## src/rtl/sseg_scan_if.sv

```systemverilog
// Multiplexed seven-segment display bus: active-low anodes and segments CA..CG.
// The master drives the display, the slave (scan decoder) only observes it.
interface sseg_scan_if;
  logic [3:0] AN;
  logic       CA;
  logic       CB;
  logic       CC;
  logic       CD;
  logic       CE;
  logic       CF;
  logic       CG;

  modport master (output AN, CA, CB, CC, CD, CE, CF, CG);
  modport slave  (input  AN, CA, CB, CC, CD, CE, CF, CG);
endinterface

```

## src/rtl/sseg_scan_decoder.sv

```systemverilog
// Loopback monitor for a multiplexed 4-digit seven-segment display: follows the anode
// scan, decodes each settled digit back to hex and publishes whole frames.
module sseg_scan_decoder #(
  parameter int SETTLE_CYCLES  = 4,
  parameter int TIMEOUT_CYCLES = 1_000_000
) (
  input  logic            clk,
  input  logic            rst,
  sseg_scan_if.slave      bus,
  output logic [3:0][3:0] digit_array,
  output logic [3:0]      blank_mask,
  output logic [13:0]     number,
  output logic            frame_valid,
  output logic            dec_error,
  output logic            an_error,
  output logic            stalled
);
  localparam int SW = (SETTLE_CYCLES > 1) ? $clog2(SETTLE_CYCLES) : 1;
  localparam int TW = $clog2(TIMEOUT_CYCLES);
  localparam logic [SW-1:0] SETTLE_MAX = SW'(SETTLE_CYCLES - 1);
  localparam logic [TW-1:0] TO_MAX     = TW'(TIMEOUT_CYCLES - 1);
  localparam logic [10:0]   SNAP_IDLE  = 11'h7FF;

  // Result layout: {error, blank, digit[3:0]}; input is active-high gfedcba.
  function automatic logic [5:0] decode_seg(input logic [6:0] p);
    case (p)
      7'h3F: decode_seg = 6'h00;
      7'h06: decode_seg = 6'h01;
      7'h5B: decode_seg = 6'h02;
      7'h4F: decode_seg = 6'h03;
      7'h66: decode_seg = 6'h04;
      7'h6D: decode_seg = 6'h05;
      7'h7D: decode_seg = 6'h06;
      7'h07: decode_seg = 6'h07;
      7'h7F: decode_seg = 6'h08;
      7'h6F: decode_seg = 6'h09;
      7'h77: decode_seg = 6'h0A;
      7'h7C: decode_seg = 6'h0B;
      7'h39: decode_seg = 6'h0C;
      7'h5E: decode_seg = 6'h0D;
      7'h79: decode_seg = 6'h0E;
      7'h71: decode_seg = 6'h0F;
      7'h00: decode_seg = 6'h10;
      default: decode_seg = 6'h20;
    endcase
  endfunction

  logic [10:0]      snap_q, snap_d, prev_q, prev_d;
  logic [SW-1:0]    settle_cnt_q, settle_cnt_d;
  logic             dwell_done_q, dwell_done_d;
  logic [TW-1:0]    to_cnt_q, to_cnt_d;
  logic             cap_last_q, cap_last_d;
  logic [3:0]       seen_q, seen_d;
  logic [3:0][3:0]  slot_digit_q, slot_digit_d;
  logic [3:0]       slot_blank_q, slot_blank_d;
  logic [3:0]       slot_err_q, slot_err_d;
  logic [3:0][3:0]  digit_array_q, digit_array_d;
  logic [3:0]       blank_mask_q, blank_mask_d;
  logic [13:0]      number_q, number_d;
  logic             frame_valid_q, frame_valid_d;
  logic             dec_error_q, dec_error_d;
  logic             an_error_q, an_error_d;
  logic             stalled_q, stalled_d;

  logic [3:0]  an_low;
  logic [3:0]  digit_big;
  logic [2:0]  zero_cnt;
  logic [1:0]  cap_idx;
  logic        changed, settle_hit, capture, frame_go, frame_bad;
  logic [5:0]  dec;
  logic [13:0] num_calc;

  assign an_low = ~snap_q[10:7];

  genvar gi;
  generate
    for (gi = 0; gi < 4; gi++) begin : g_big
      assign digit_big[gi] = (slot_digit_q[gi] > 4'd9);
    end
  endgenerate

  assign frame_bad = (|slot_err_q) | (|digit_big);
  assign num_calc  = 14'(slot_digit_q[3]) * 14'd1000 + 14'(slot_digit_q[2]) * 14'd100
                   + 14'(slot_digit_q[1]) * 14'd10 + 14'(slot_digit_q[0]);

  always_comb begin
    snap_d   = {bus.AN, bus.CG, bus.CF, bus.CE, bus.CD, bus.CC, bus.CB, bus.CA};
    prev_d   = snap_q;
    changed  = (snap_q != prev_q);
    zero_cnt = '0;
    cap_idx  = '0;
    for (int i = 0; i < 4; i++) begin
      zero_cnt = zero_cnt + {2'b00, an_low[i]};
      if (an_low[i]) cap_idx = 2'(i);
    end
    settle_hit = !changed && (settle_cnt_q == SETTLE_MAX) && !dwell_done_q;
    capture    = settle_hit && (zero_cnt == 3'd1);
    an_error_d = settle_hit && (zero_cnt > 3'd1);

    if (changed)                        settle_cnt_d = '0;
    else if (settle_cnt_q != SETTLE_MAX) settle_cnt_d = settle_cnt_q + 1'b1;
    else                                settle_cnt_d = settle_cnt_q;
    // Every settled dwell is consumed once, including blanking and multi-anode ones.
    dwell_done_d = changed ? 1'b0 : (dwell_done_q | settle_hit);

    dec        = decode_seg(~snap_q[6:0]);
    frame_go   = cap_last_q && (seen_q == 4'hF);
    cap_last_d = capture;

    seen_d        = seen_q;
    slot_digit_d  = slot_digit_q;
    slot_blank_d  = slot_blank_q;
    slot_err_d    = slot_err_q;
    digit_array_d = digit_array_q;
    blank_mask_d  = blank_mask_q;
    number_d      = number_q;
    dec_error_d   = dec_error_q;
    frame_valid_d = frame_go;
    stalled_d     = stalled_q;
    to_cnt_d      = to_cnt_q;

    if (frame_go) begin
      digit_array_d = slot_digit_q;
      blank_mask_d  = slot_blank_q;
      dec_error_d   = frame_bad;
      number_d      = frame_bad ? 14'd0 : num_calc;
      seen_d        = '0;
      slot_err_d    = '0;
    end

    if (capture) begin
      to_cnt_d  = '0;
      stalled_d = 1'b0;
    end else if (to_cnt_q == TO_MAX) begin
      stalled_d = 1'b1;
      seen_d    = '0;
    end else begin
      to_cnt_d = to_cnt_q + 1'b1;
    end

    if (capture) begin
      slot_digit_d[cap_idx] = dec[3:0];
      slot_blank_d[cap_idx] = dec[4];
      slot_err_d[cap_idx]   = dec[5];
      seen_d[cap_idx]       = 1'b1;
    end
  end

  always_ff @(posedge clk) begin
    if (rst) begin
      snap_q        <= SNAP_IDLE;
      prev_q        <= SNAP_IDLE;
      settle_cnt_q  <= '0;
      dwell_done_q  <= 1'b0;
      to_cnt_q      <= '0;
      cap_last_q    <= 1'b0;
      seen_q        <= '0;
      slot_digit_q  <= '0;
      slot_blank_q  <= '0;
      slot_err_q    <= '0;
      digit_array_q <= '0;
      blank_mask_q  <= '0;
      number_q      <= '0;
      frame_valid_q <= 1'b0;
      dec_error_q   <= 1'b0;
      an_error_q    <= 1'b0;
      stalled_q     <= 1'b0;
    end else begin
      snap_q        <= snap_d;
      prev_q        <= prev_d;
      settle_cnt_q  <= settle_cnt_d;
      dwell_done_q  <= dwell_done_d;
      to_cnt_q      <= to_cnt_d;
      cap_last_q    <= cap_last_d;
      seen_q        <= seen_d;
      slot_digit_q  <= slot_digit_d;
      slot_blank_q  <= slot_blank_d;
      slot_err_q    <= slot_err_d;
      digit_array_q <= digit_array_d;
      blank_mask_q  <= blank_mask_d;
      number_q      <= number_d;
      frame_valid_q <= frame_valid_d;
      dec_error_q   <= dec_error_d;
      an_error_q    <= an_error_d;
      stalled_q     <= stalled_d;
    end
  end

  assign digit_array = digit_array_q;
  assign blank_mask  = blank_mask_q;
  assign number      = number_q;
  assign frame_valid = frame_valid_q;
  assign dec_error   = dec_error_q;
  assign an_error    = an_error_q;
  assign stalled     = stalled_q;
endmodule
```

## src/flat_wrapper.sv

```systemverilog
// flat-port wrapper written by rule: the top's interface ports become plain ports
module sseg_scan_decoder_flat 
#(
  parameter int SETTLE_CYCLES  = 4,
  parameter int TIMEOUT_CYCLES = 1_000_000
)
  (clk, rst, digit_array, blank_mask, number, frame_valid, dec_error, an_error, stalled, bus_AN, bus_CA, bus_CB, bus_CC, bus_CD, bus_CE, bus_CF, bus_CG);
  sseg_scan_if bus_i ();
  input  logic clk;
  input  logic rst;
  output logic [3:0][3:0] digit_array;
  output logic [3:0] blank_mask;
  output logic [13:0] number;
  output logic frame_valid;
  output logic dec_error;
  output logic an_error;
  output logic stalled;
  input wire logic [$bits(bus_i.AN)-1:0] bus_AN;
  input wire logic [$bits(bus_i.CA)-1:0] bus_CA;
  input wire logic [$bits(bus_i.CB)-1:0] bus_CB;
  input wire logic [$bits(bus_i.CC)-1:0] bus_CC;
  input wire logic [$bits(bus_i.CD)-1:0] bus_CD;
  input wire logic [$bits(bus_i.CE)-1:0] bus_CE;
  input wire logic [$bits(bus_i.CF)-1:0] bus_CF;
  input wire logic [$bits(bus_i.CG)-1:0] bus_CG;
  assign bus_i.AN = bus_AN;
  assign bus_i.CA = bus_CA;
  assign bus_i.CB = bus_CB;
  assign bus_i.CC = bus_CC;
  assign bus_i.CD = bus_CD;
  assign bus_i.CE = bus_CE;
  assign bus_i.CF = bus_CF;
  assign bus_i.CG = bus_CG;
  sseg_scan_decoder #(.SETTLE_CYCLES(SETTLE_CYCLES), .TIMEOUT_CYCLES(TIMEOUT_CYCLES)) u_core (.clk(clk), .rst(rst), .bus(bus_i), .digit_array(digit_array), .blank_mask(blank_mask), .number(number), .frame_valid(frame_valid), .dec_error(dec_error), .an_error(an_error), .stalled(stalled));
endmodule
```

## config.mk

```make
export PLATFORM = asap7
export DESIGN_NAME = sseg_scan_decoder_flat
export DESIGN_NICKNAME = d
export VERILOG_FILES = /design/src/rtl/sseg_scan_if.sv /design/src/rtl/sseg_scan_decoder.sv /design/src/flat_wrapper.sv
export SDC_FILE = /design/constraint.sdc
export NUM_CORES = 1
export LEC_CHECK = 0
export BUFFER_PORTS_ARGS = -buffer_cell BUFx2_ASAP7_75t_R
export CORE_MARGIN = 1.2
export CORE_UTILIZATION = 40
export CORNER = TC
export CTS_CLUSTER_DIAMETER = 40
export DETAILED_ROUTE_END_ITERATION = 16
export GPL_ROUTABILITY_DRIVEN = 0
export GPL_TIMING_DRIVEN = 0
export PLACE_DENSITY_LB_ADDON = 0.08
export RECOVER_POWER = 50
export SLEW_MARGIN = 15
export SYNTH_ARGS = -nofsm -noshare
export SYNTH_HDL_FRONTEND = slang
export SYNTH_SLANG_ARGS = --single-unit
```

## constraint.sdc

```tcl
# times in ps, capacitances in fF
create_clock -name clk -period 1520 [get_ports clk]
set_clock_uncertainty 5 [all_clocks]
set_input_delay 76 -clock clk [delete_from_list [all_inputs] [get_ports clk]]
set_output_delay 76 -clock clk [all_outputs]
set_load 2 [all_outputs]
```

==> results of run 1 <==
-- power groups by stage --
stage / clock network [mW] / logic (mW) / registers, mW
floorplan: 0 / 0.00679 / 0.0917
global placement: 0 / 0.00823 / 0.0918
detailed placement: 0 / 0.00831 / 0.0918
CTS: 0.0531 / 0.00833 / 0.0879
global route: 0.0554 / 0.00876 / 0.0880
finish: 0.0525 / 0.00828 / 0.0879
-- cell usage in the layout (no fill, tap or decap), types with 4 or more instances in the layout --
| cell | n |
|---|---|
| AND2x2 | 30 |
| AND3x1 | 36 |
| AND4x1 | 16 |
| AND5x1 | 5 |
| AO21x1 | 23 |
| AO22x1 | 4 |
| AO32x1 | 7 |
| AOI211x1 | 6 |
| AOI21x1 | 9 |
| BUFx2 | 88 |
| BUFx4 | 9 |
| DFFHQNx1 | 112 |
| FAx1 | 9 |
| INVx1 | 85 |
| MAJx2 | 5 |
| NAND2x1 | 64 |
| NOR2x1 | 18 |
| OA211x2 | 46 |
| OA21x2 | 27 |
| OAI21x1 | 10 |
| OAI22x1 | 4 |
| OR2x2 | 26 |
| OR3x1 | 43 |
| OR4x1 | 17 |
| XNOR2x2 | 22 |
| XOR2x2 | 21 |
-- state kept, by name, summed over array words and instances, names as in the netlist, 11 cells and up --
register	count
u_core.digit_array	16
u_core.number	14
u_core.prev_d	11
u_core.prev_q	11
u_core.slot_digit_q	16
u_core.to_cnt_q	20
-- per-layer routing --
layer / global-route usage (%) / up-vias
M7: 0 / -
M4: 1.97 / 35
M1: - / 2526
M3: 14.1 / 276
M5: 1.51 / 0
M6: 0 / 0
M2: 18.1 / 3399
-- worst max-delay path: cells and delay by family (launching register included) --
kind / cells / cell delay (ps)
AO/OA/AOI/OAI: 4 / 127
XOR/XNOR: 2 / 70
adder cells (fa/ha/maj): 2 / 172
buffers and inverters: 1 / 34
flip-flops: 1 / 55
AND/OR/NAND/NOR: 4 / 127
-- final timing paths --
path                               start                      to  slack (ps)  cells past startpoint
setup / recovery  u_core.slot_digit_q[5]       u_core.number[10]         912                     13
hold / removal                    bus_CF        u_core.prev_d[5]          19                      2
setup reg to reg  u_core.slot_digit_q[5]       u_core.number[10]         912                     13
hold reg to reg   u_core.settle_cnt_q[0]  u_core.settle_cnt_q[1]          53                      1
-- per-stage QoR --
| stage | util, % | cell area [sq um] | worst slack (ps) | hold WS, ps |
|---|---|---|---|---|
| floorplan | - | 91.2 | 957 | 52.1 |
| global placement | 44.0 | 98.0 | 918 | 53.8 |
| detailed placement | 44.0 | 98.0 | 913 | 54.0 |
| CTS | 44.9 | 100 | 909 | 16.3 |
| global route | 44.9 | 100 | 892 | 11.7 |
| finish | 44.9 | 100 | 912 | 18.7 |
-- cell families after synthesis --
logic type                 Yosys count  synth area share, %
buffers and inverters              128                 7.84
AOI/OAI and AO/OA                  149                 19.4
adders and majority gates           14                 2.73
xor gates and xnor gates            44                 7.76
DFF                                112                 35.8
and+or+nand+nor                    263                 26.4
-- layout make-up --
| class | count | area (sq um) | share of cell area, % |
|---|---|---|---|
| multi-input combinational | 470 | 51.4 | 51.3 |
| sequential | 112 | 32.7 | 32.6 |
| inverter | 85 | 3.72 | 3.72 |
| timing repair buffer | 50 | 3.65 | 3.64 |
| buffer | 43 | 3.43 | 3.43 |
| tap | 110 | 3.21 | 3.21 |
| clock buffer | 13 | 1.66 | 1.66 |
| clock inverter | 3 | 0.350 | 0.350 |
==> run_summary.xml, run 1 <==
<?xml version="1.0" encoding="UTF-8"?>
<metrics>
  <group name="outcome">
    <metric name="run_status" unit="">finished, final reports clean</metric>
  </group>
  <group name="routing">
    <metric name="detailroute.wirelength.m3" unit="um">848</metric>
    <metric name="detail_route.iter0.violations" unit="">178</metric>
    <metric name="routed_wl" unit="um">1820</metric>
    <metric name="number_of_remaining_drc_errors" unit="">0</metric>
    <metric name="antenna_violating_nets_post_route" unit="">0</metric>
    <metric name="firstDrtPassIters" unit="">4</metric>
    <metric name="route.top_layer_used" unit="">M5</metric>
    <metric name="detail_route.wl_per_cell" unit="um">2.06</metric>
    <metric name="m2_length" unit="um">817</metric>
    <metric name="vias_post_dr" unit="">6236</metric>
    <metric name="viasPerCell" unit="">7.04</metric>
    <metric name="route.m4.wl" unit="um">122</metric>
  </group>
  <group name="timing">
    <metric name="finalHoldViolCount" unit="">0</metric>
    <metric name="worst-slew-pin-transition" unit="ps">106</metric>
    <metric name="setup_viol" unit="">0</metric>
    <metric name="layout_worst_path_cycle_share" unit="%">40.0</metric>
    <metric name="max_freq" unit="GHz">1.64</metric>
    <metric name="max_slew_margin" unit="%">66.9</metric>
    <metric name="fin_tns_setup" unit="ps">0</metric>
    <metric name="rsz0062_at_grt" unit="">false</metric>
    <metric name="final-max-slew-violation-count" unit="">0</metric>
    <metric name="timing.final.crit_period" unit="ps">608</metric>
  </group>
  <group name="placement">
    <metric name="io_buffers" unit="">50</metric>
    <metric name="numPlacedInstances" unit="">870</metric>
    <metric name="hpwl" unit="um">1430</metric>
  </group>
  <group name="logic_synthesis">
    <metric name="synth-async-reset-ratio" unit="%">0</metric>
    <metric name="syn_area_per_cell" unit="sq um">0.128</metric>
    <metric name="postSynthNetCount" unit="">732</metric>
    <metric name="post_synthesis_cells" unit="">710</metric>
    <metric name="synthesis.area" unit="sq um">91.2</metric>
    <metric name="synth_sequential_area_ratio" unit="%">35.8</metric>
    <metric name="leading_cell_type_by_number_of_instances_after_synthesis" unit="">DFFHQNx1</metric>
    <metric name="yosys-top-cells-count" unit="">DFFHQNx1 (112), INVx1 (85), NAND2x1 (64), OA211x2 (46), OR3x1 (43)</metric>
    <metric name="synth.area.top_cells" unit="">DFFHQNx1 (36%), NAND2x1 (6.1%), OA211x2 (5.9%)</metric>
    <metric name="synth_top_cell_by_area" unit="">DFFHQNx1</metric>
    <metric name="dominantRegCellSynth" unit="">DFFHQNx1</metric>
    <metric name="post-synth-top-area-fraction" unit="%">35.8</metric>
    <metric name="yosys.cell_types.count" unit="">39</metric>
    <metric name="synth_warnings" unit="">1</metric>
    <metric name="synth_seq_cells" unit="">112</metric>
  </group>
  <group name="floorplanning">
    <metric name="std_cell_rows" unit="">55</metric>
    <metric name="placeableCoreArea" unit="sq um">223</metric>
    <metric name="die_x" unit="um">17.5</metric>
    <metric name="initial_core_util" unit="%">40.9</metric>
    <metric name="fp.dieArea" unit="sq um">306</metric>
    <metric name="floorplan.io_pins" unit="">51</metric>
    <metric name="chipHeight" unit="um">17.5</metric>
  </group>
  <group name="critical_path">
    <metric name="worst_ep_required_time" unit="ps">1569</metric>
    <metric name="critPathMaxFanout" unit="">8</metric>
    <metric name="crit_path_cell_trace" unit="">BUFx2 &gt; XNOR2x2 &gt; XNOR2x2 &gt; FAx1 &gt; AND2x2 &gt; FAx1 &gt; AO21x1 &gt; OR3x1 &gt; AO22x1 &gt; OA33x2 &gt; AND3x1 &gt; OR3x1 &gt; AOI21x1</metric>
    <metric name="critical_path.max_stage_delay" unit="ps">89</metric>
    <metric name="setup.worst_path.end_class" unit="">register</metric>
    <metric name="crit_path_start_kind" unit="">register</metric>
    <metric name="worst_path_arrival" unit="ps">657</metric>
    <metric name="critPathKind" unit="">register to register</metric>
    <metric name="cell_at_the_slowest_stage_of_the_critical_path" unit="">FAx1</metric>
  </group>
  <group name="clocking">
    <metric name="cts_setup_buffers" unit="">0</metric>
    <metric name="cts_max_level" unit="">3</metric>
    <metric name="clock_latency" unit="ps">69</metric>
    <metric name="post_cts_hold_buffer_count" unit="">0</metric>
    <metric name="cts.clk_slew.worst_paths" unit="ps">34</metric>
    <metric name="clock_tree_from_tritoncts" unit="">done</metric>
    <metric name="ctsResizeCount" unit="">0</metric>
    <metric name="max-clock-path-buffers" unit="">2</metric>
    <metric name="numCtsBuffers" unit="">9</metric>
    <metric name="root_buffer" unit="">BUFx4</metric>
    <metric name="clkSinkCount" unit="">112</metric>
  </group>
  <group name="pwr">
    <metric name="power_density" unit="nW/um^2">1490</metric>
    <metric name="sequentialPowerShare" unit="%">59.1</metric>
    <metric name="clock_power_share" unit="%">35.3</metric>
    <metric name="leakagePower" unit="nW">102</metric>
    <metric name="net-switching-power" unit="mW">0.0358</metric>
    <metric name="p_comb_share" unit="%">5.6</metric>
    <metric name="power" unit="mW">0.149</metric>
    <metric name="power_report.internal_total" unit="mW">0.113</metric>
    <metric name="vdd_ir_drop_max" unit="uV">542</metric>
    <metric name="net_switching_share_of_the_total_power" unit="%">24.1</metric>
  </group>
  <group name="min_path">
    <metric name="path_category_of_the_worst_min_delay_check" unit="">input pin to register</metric>
  </group>
  <group name="layout">
    <metric name="diodes" unit="">0</metric>
    <metric name="final_standard_cell_count_with_taps_included_and_fillers_excluded" unit="">886</metric>
    <metric name="areaGrowthSynthToFinish" unit="%">9.72</metric>
    <metric name="fillCellCount" unit="">1176</metric>
    <metric name="share_of_final_layout_standard_cells_stronger_than_drive_strength_1" unit="%">37.9</metric>
    <metric name="nets" unit="">793</metric>
  </group>
  <group name="global_routing">
    <metric name="pin_count_of_the_biggest_net_entering_global_routing" unit="">19</metric>
    <metric name="grt_pass1_wl" unit="um">2910</metric>
    <metric name="groute.usage.overall" unit="%">7.32</metric>
    <metric name="first_global_vias" unit="">5771</metric>
    <metric name="grt_overflow_total" unit="">0</metric>
  </group>
  <group name="run">
    <metric name="max_cap_viol_count" unit="">0</metric>
  </group>
</metrics>
Power figures use the tool's default switching activity.
==> run 2, diff against run 1 <==
- ABC_AREA: unset -> 1
- clock period: 1520 -> 500 ps (I/O delays scaled with it)
==> run 2 against run 1 <==
The flow now finishes with violations (negative setup slack). Synthesized area increased by 3.1%. Register-to-register slack got worse by 950 ps. Hold slack got worse by 15 ps. Sequential share of layout area decreased by 2.2 points. Via count increased by 0.72%. Sequential cell count unchanged.
==> run_summary.xml, run 2 <==
<?xml version="1.0" encoding="UTF-8"?>
<metrics>
  <group name="logic_synthesis">
    <metric name="synth-async-reset-ratio" unit="%">0</metric>
    <metric name="synth_warnings" unit="">1</metric>
    <metric name="yosys.cell_types.count" unit="">33</metric>
    <metric name="yosys-top-cells-count" unit="">INVx1 (127), DFFHQNx1 (112), NOR2x1 (79), NAND2x1 (66), OA21x2 (63)</metric>
    <metric name="synth_seq_cells" unit="">112</metric>
    <metric name="post-synth-top-area-fraction" unit="%">34.8</metric>
    <metric name="synth_sequential_area_ratio" unit="%">34.8</metric>
    <metric name="postSynthNetCount" unit="">795</metric>
    <metric name="syn_area_per_cell" unit="sq um">0.122</metric>
    <metric name="synthesis.area" unit="sq um">94.0</metric>
    <metric name="synth.area.top_cells" unit="">DFFHQNx1 (35%), NOR2x1 (7.4%), OA21x2 (6.8%)</metric>
    <metric name="leading_cell_type_by_number_of_instances_after_synthesis" unit="">INVx1</metric>
    <metric name="post_synthesis_cells" unit="">773</metric>
    <metric name="dominantRegCellSynth" unit="">DFFHQNx1</metric>
    <metric name="synth_top_cell_by_area" unit="">DFFHQNx1</metric>
  </group>
  <group name="timing">
    <metric name="fin_hold_ws" unit="ps">3.92</metric>
    <metric name="worst-slew-pin-transition" unit="ps">108</metric>
    <metric name="layout_worst_path_cycle_share" unit="%">108</metric>
    <metric name="rsz0062_at_grt" unit="">true</metric>
    <metric name="max_freq" unit="GHz">1.85</metric>
    <metric name="final-max-slew-violation-count" unit="">0</metric>
    <metric name="setup_viol" unit="">6</metric>
    <metric name="timing.final.crit_period" unit="ps">541</metric>
    <metric name="final.setup.worst_slack" unit="ps">-40.7</metric>
    <metric name="max_slew_margin" unit="%">66.3</metric>
    <metric name="finalHoldViolCount" unit="">0</metric>
  </group>
  <group name="clocking">
    <metric name="clkSinkCount" unit="">112</metric>
    <metric name="clock_tree_from_tritoncts" unit="">done</metric>
    <metric name="numCtsBuffers" unit="">9</metric>
    <metric name="max-clock-path-buffers" unit="">2</metric>
    <metric name="cts.clk_slew.worst_paths" unit="ps">34</metric>
    <metric name="cts_max_level" unit="">3</metric>
    <metric name="root_buffer" unit="">BUFx4</metric>
    <metric name="clock_latency" unit="ps">70</metric>
  </group>
  <group name="global_routing">
    <metric name="first_global_vias" unit="">6196</metric>
    <metric name="global_route.usage.m3" unit="%">15.9</metric>
    <metric name="grt_use_m2" unit="%">14.1</metric>
    <metric name="pin_count_of_the_biggest_net_entering_global_routing" unit="">20</metric>
    <metric name="global_route.peak_usage_layer" unit="">M3</metric>
    <metric name="groute.usage.overall" unit="%">6.87</metric>
    <metric name="grt_overflow_total" unit="">0</metric>
    <metric name="gr-usage-m4" unit="%">1.48</metric>
    <metric name="grt_pass1_wl" unit="um">2880</metric>
  </group>
  <group name="pwr">
    <metric name="leakagePower" unit="nW">108</metric>
    <metric name="power" unit="mW">0.486</metric>
    <metric name="vdd_ir_drop_max" unit="uV">2340</metric>
    <metric name="power_density" unit="nW/um^2">4530</metric>
  </group>
  <group name="min_path">
    <metric name="capture_endpoint_of_the_worst_hold_path" unit="">u_core.blank_mask[0]</metric>
    <metric name="hold_path_startpoint" unit="">rst</metric>
    <metric name="path_category_of_the_worst_min_delay_check" unit="">input pin to register</metric>
    <metric name="min_path_cells" unit="">4</metric>
  </group>
  <group name="placement">
    <metric name="place_worst_setup_slack" unit="ps">-142</metric>
    <metric name="hpwl" unit="um">1360</metric>
    <metric name="io_buffers" unit="">49</metric>
  </group>
  <group name="layout">
    <metric name="layout_commonest_cell" unit="">INVx1</metric>
    <metric name="share_of_final_layout_standard_cells_stronger_than_drive_strength_1" unit="%">35.6</metric>
    <metric name="mostFrequentLayoutCells" unit="">INVx1 (124), DFFHQNx1 (112), BUFx2 (107)</metric>
    <metric name="areaGrowthSynthToFinish" unit="%">14.3</metric>
    <metric name="largest_register" unit="">u_core.to_cnt_q</metric>
    <metric name="postLayoutCoreUtil" unit="%">46.5</metric>
    <metric name="diodes" unit="">0</metric>
    <metric name="nets" unit="">904</metric>
    <metric name="largest_reg_flops" unit="">20</metric>
  </group>
  <group name="routing">
    <metric name="detail_route.iter0.violations" unit="">78</metric>
    <metric name="antenna_violating_nets_post_route" unit="">0</metric>
    <metric name="detail_route.wl_per_cell" unit="um">1.73</metric>
    <metric name="number_of_remaining_drc_errors" unit="">0</metric>
    <metric name="vias_post_dr" unit="">6281</metric>
    <metric name="viasPerCell" unit="">6.29</metric>
    <metric name="firstDrtPassIters" unit="">4</metric>
    <metric name="routed_wl" unit="um">1730</metric>
  </group>
  <group name="critical_path">
    <metric name="critPathKind" unit="">register to register</metric>
    <metric name="setup.worst_path.end_class" unit="">register</metric>
    <metric name="crit_path_start_kind" unit="">register</metric>
    <metric name="worst_path_arrival" unit="ps">590</metric>
    <metric name="reg2reg_depth" unit="">20</metric>
    <metric name="worst_ep_required_time" unit="ps">550</metric>
    <metric name="regToRegSetupSlack" unit="ps">-41</metric>
    <metric name="worstReg2RegStart" unit="">u_core.slot_digit_q[5]</metric>
    <metric name="worst_r2r_endpoint" unit="">u_core.number[10]</metric>
    <metric name="critPathMaxFanout" unit="">3</metric>
  </group>
  <group name="floorplanning">
    <metric name="chipHeight" unit="um">17.7</metric>
    <metric name="die_x" unit="um">17.7</metric>
    <metric name="floorplan.io_pins" unit="">51</metric>
    <metric name="initial_core_util" unit="%">40.7</metric>
    <metric name="std_cell_rows" unit="">56</metric>
    <metric name="placeableCoreArea" unit="sq um">231</metric>
    <metric name="fp.dieArea" unit="sq um">314</metric>
  </group>
  <group name="outcome">
    <metric name="failed_checks" unit="">negative setup slack</metric>
    <metric name="run_status" unit="">complete, but fails checks</metric>
  </group>
  <group name="run">
    <metric name="max_cap_viol_count" unit="">0</metric>
  </group>
</metrics>
-- run 2: cell count changes in the layout (fill, tap and decap cells not counted), moves of 35 or more --
| cell | change |
|---|---|
| OA211x2 | -42 |
| OR3x1 | -35 |
| OA21x2 | +36 |
| NOR2x1 | +61 |
| AOI21x1 | +40 |
| INVx1 | +39 |
-- run 2: worst max path at each step --
stage                      startpoint           endpoint  slack, ps  cells after the start
3_5_place_dp   u_core.slot_digit_q[4]  u_core.number[10]       -142                     18
6_report       u_core.slot_digit_q[5]  u_core.number[10]        -41                     20
3_3_place_gp   u_core.slot_digit_q[4]  u_core.number[10]       -136                     18
4_1_cts        u_core.slot_digit_q[5]  u_core.number[10]        -43                     20
5_1_grt        u_core.slot_digit_q[5]  u_core.number[10]        -62                     20
2_1_floorplan  u_core.slot_digit_q[7]  u_core.number[10]        -84                     17
-- run 2: layout make-up --
cell class	instances	area (sq um)
Fill cell	1275	124
Multi-Input combinational cell	498	53.1
Sequential cell	112	32.7
Timing Repair Buffer	98	7.42
Inverter	133	5.95
Tap cell	112	3.27
Buffer	30	2.36
Clock buffer	12	2.00
Clock inverter	4	0.656
-- run 2: metal layers --
| layer | routed length (um) | vias to the layer above |
|---|---|---|
| M7 | 0 | - |
| M4 | 67 | 45 |
| M3 | 959 | 183 |
| M6 | 0 | 0 |
| M5 | 29 | 0 |
| M2 | 671 | 3414 |
| M1 | - | 2639 |
-- run 2: worst max-delay path: stages, from the launching register on --
cell	delay [ps]
DFFHQNx1	68
XOR2x2	36
INVx2	9
NOR2x1	11
AO21x1	23
INVx1	8
OA21x2	24
FAx1	62
INVx1	29
FAx1	61
INVx1	24
AOI21x1	14
OAI21x1	12
NAND2x1	15
AOI21x1	20
OAI21x1	18
NOR2x1	19
NOR2x1	19
AOI21x1	17
OAI21x1	18
AOI21x1	14
-- run 2: power breakdown --
group	leakage, nW	internal [mW]	total [mW]	switching, mW
clock network	3.37	0.0865	0.183	0.0966
registers	24.6	0.265	0.268	0.00307
logic	79.6	0.0174	0.0349	0.0174
total	108	0.369	0.486	0.117
-- run 2: metrics by stage --
step | std cells | area [sq um] | setup TNS, ps
after CTS | 997 | 107 | -184
after floorplan | 773 | 94.1 | -383
after global placement | 934 | 101 | -739
after detailed placement | 934 | 101 | -781
final | 999 | 107 | -173
after global routing | 999 | 107 | -305
-- run 2: what timing repair did --
item                       4_1_cts  5_1_grt
setup endpoints to repair        9        7
hold endpoints to repair        16        0
gates resized for setup          2        0
hold buffers                    34        0
setup buffers                   13        2
pin swaps                       16        7
-- run 2: logic make-up after synthesis --
kind of cell,share of synthesized area (%)
simple gates,26.2
compound gates,21.1
flops,34.8
fa+ha+maj,1.95
xor+xnor,7.18
buf+inv,8.81
==> run 3, diff against run 2 <==
- SKIP_CTS_REPAIR_TIMING: unset -> 1
==> run 3 against run 2 <==
The run still ends with negative setup slack unresolved. Final area is essentially flat. Final cell count rose by 0.10%. Fmax fell by 3.0%. Largest cell class unchanged.
==> run_summary.xml, run 3 (same netlist as run 2, synthesis figures left out) <==
<?xml version="1.0" encoding="UTF-8"?>
<metrics>
  <group name="outcome">
    <metric name="run_status" unit="">complete, but fails checks</metric>
    <metric name="failed_checks" unit="">negative setup slack</metric>
  </group>
  <group name="layout">
    <metric name="share_of_final_layout_standard_cells_stronger_than_drive_strength_1" unit="%">35.7</metric>
    <metric name="final_standard_cell_count_with_taps_included_and_fillers_excluded" unit="">1000</metric>
    <metric name="layout_commonest_cell" unit="">INVx1</metric>
    <metric name="largest_reg_flops" unit="">20</metric>
    <metric name="largest_register" unit="">u_core.to_cnt_q</metric>
    <metric name="areaGrowthSynthToFinish" unit="%">14.4</metric>
    <metric name="multi_input_gate_area_in_the_final_layout" unit="sq um">53.1</metric>
    <metric name="final-seq-area" unit="sq um">32.7</metric>
    <metric name="mostFrequentLayoutCells" unit="">INVx1 (124), DFFHQNx1 (112), BUFx2 (107)</metric>
    <metric name="nets" unit="">905</metric>
    <metric name="diodes" unit="">0</metric>
    <metric name="fillCellCount" unit="">1275</metric>
    <metric name="area_of_all_placed_cells_without_fillers" unit="sq um">108</metric>
  </group>
  <group name="routing">
    <metric name="m2_length" unit="um">670</metric>
    <metric name="vias_post_dr" unit="">6286</metric>
    <metric name="route.m4.wl" unit="um">66</metric>
    <metric name="number_of_remaining_drc_errors" unit="">0</metric>
    <metric name="detail_route.wl_per_cell" unit="um">1.72</metric>
    <metric name="routed_wl" unit="um">1720</metric>
    <metric name="viasPerCell" unit="">6.29</metric>
    <metric name="antenna_violating_nets_post_route" unit="">0</metric>
    <metric name="firstDrtPassIters" unit="">3</metric>
    <metric name="detailroute.wirelength.m3" unit="um">957</metric>
    <metric name="detail_route.iter0.violations" unit="">71</metric>
  </group>
  <group name="floorplanning">
    <metric name="fp.dieArea" unit="sq um">314</metric>
    <metric name="std_cell_rows" unit="">56</metric>
    <metric name="die_x" unit="um">17.7</metric>
    <metric name="floorplan.io_pins" unit="">51</metric>
    <metric name="initial_core_util" unit="%">40.7</metric>
    <metric name="placeableCoreArea" unit="sq um">231</metric>
    <metric name="chipHeight" unit="um">17.7</metric>
  </group>
  <group name="clocking">
    <metric name="clkSinkCount" unit="">112</metric>
    <metric name="cts.clk_slew.worst_paths" unit="ps">34</metric>
    <metric name="max-clock-path-buffers" unit="">2</metric>
    <metric name="cts_max_level" unit="">3</metric>
    <metric name="clock_tree_from_tritoncts" unit="">done</metric>
    <metric name="root_buffer" unit="">BUFx4</metric>
    <metric name="numCtsBuffers" unit="">9</metric>
    <metric name="clock_latency" unit="ps">70</metric>
  </group>
  <group name="pwr">
    <metric name="power_density" unit="nW/um^2">4520</metric>
    <metric name="vdd_ir_drop_max" unit="uV">2340</metric>
    <metric name="leakagePower" unit="nW">108</metric>
    <metric name="power" unit="mW">0.486</metric>
  </group>
  <group name="timing">
    <metric name="max_freq" unit="GHz">1.79</metric>
    <metric name="max_slew_margin" unit="%">67.4</metric>
    <metric name="final.setup.worst_slack" unit="ps">-57.6</metric>
    <metric name="rsz0062_at_grt" unit="">true</metric>
    <metric name="worst-slew-pin-transition" unit="ps">104</metric>
    <metric name="fin_hold_ws" unit="ps">3.79</metric>
    <metric name="layout_worst_path_cycle_share" unit="%">112</metric>
    <metric name="final-max-slew-violation-count" unit="">0</metric>
    <metric name="timing.final.crit_period" unit="ps">558</metric>
    <metric name="setup_viol" unit="">7</metric>
    <metric name="finalHoldViolCount" unit="">0</metric>
  </group>
  <group name="critical_path">
    <metric name="critPathKind" unit="">register to register</metric>
    <metric name="worst_path_arrival" unit="ps">607</metric>
    <metric name="worst_ep_required_time" unit="ps">550</metric>
    <metric name="setup.worst_path.end_class" unit="">register</metric>
    <metric name="critPathMaxFanout" unit="">4</metric>
    <metric name="crit_path_start_kind" unit="">register</metric>
  </group>
  <group name="global_routing">
    <metric name="grt_pass1_wl" unit="um">2830</metric>
    <metric name="pin_count_of_the_biggest_net_entering_global_routing" unit="">20</metric>
    <metric name="groute.usage.overall" unit="%">6.77</metric>
    <metric name="first_global_vias" unit="">6022</metric>
    <metric name="grt_overflow_total" unit="">0</metric>
  </group>
  <group name="placement">
    <metric name="numPlacedInstances" unit="">934</metric>
    <metric name="io_buffers" unit="">49</metric>
    <metric name="place_worst_setup_slack" unit="ps">-142</metric>
    <metric name="hpwl" unit="um">1360</metric>
    <metric name="detailed_place.area" unit="sq um">101</metric>
  </group>
  <group name="run">
    <metric name="max_cap_viol_count" unit="">0</metric>
  </group>
  <group name="min_path">
    <metric name="path_category_of_the_worst_min_delay_check" unit="">input pin to register</metric>
  </group>
</metrics>
[run 3: cell types whose count changed in the layout (fill, tap and decap cells not counted)]
cell | before | now
BUFx3 | 18 | 19
INVx2 | 9 | 8
INVx3 | 0 | 1
[run 3: path summary, 6_finish.rpt]
check	startpoint	end	slack [ps]	cells after the start
worst max-delay path	u_core.slot_digit_q[5]	u_core.number[10]	-58	17
worst min-delay path	rst	u_core.blank_mask[0]	4	4
worst max register to register	u_core.slot_digit_q[5]	u_core.number[10]	-58	17
worst min register to register	u_core.slot_blank_q[0]	u_core.blank_mask[0]	45	1
[run 3: critical path: stages, from the launching register on]
cell and delay [ps]:
DFFHQNx1 68, XOR2x2 41, XOR2x2 29, FAx1 87
NAND2x1 43, INVx1 20, FAx1 47, BUFx3 31
BUFx6f 18, OAI21x1 15, NAND2x1 15, AOI21x1 20
OAI21x1 18, NOR2x1 19, NOR2x1 18, AOI21x1 17
OAI21x1 18, AOI21x1 13
[run 3: layer usage]
| layer | part of all wire [%] | up-vias | GRT usage, % |
|---|---|---|---|
| M1 | - | 2642 | - |
| M2 | 39 | 3421 | 14.0 |
| M3 | 56 | 178 | 15.5 |
| M4 | 3.8 | 45 | 1.51 |
| M5 | 1.7 | 0 | 1.41 |
| M6 | 0 | 0 | 0 |
| M7 | 0 | - | 0 |
[run 3: cell type report]
| type | instances | area share, % |
|---|---|---|
| Buffer | 30 | 2.20 |
| Inverter | 133 | 5.55 |
| Tap cell | 112 | 3.04 |
| Clock inverter | 4 | 0.610 |
| Sequential cell | 112 | 30.4 |
| Clock buffer | 12 | 1.86 |
| Multi-Input combinational cell | 498 | 49.4 |
| Timing Repair Buffer | 99 | 6.98 |
[run 3: metrics by stage]
step | setup TNS [ps] | utilization, %
6_report | -287 | 46.5
5_1_grt | -461 | 46.5
4_1_cts | -813 | 44.8
3_5_place_dp | -781 | 43.7
3_3_place_gp | -739 | 43.7
2_1_floorplan | -383 | -
[run 3: where the power goes]
group | switching (mW) | internal [mW] | leakage, nW
clock network | 0.0967 | 0.0865 | 3.37
registers | 0.00308 | 0.265 | 24.6
logic | 0.0174 | 0.0174 | 79.9
total | 0.117 | 0.369 | 108
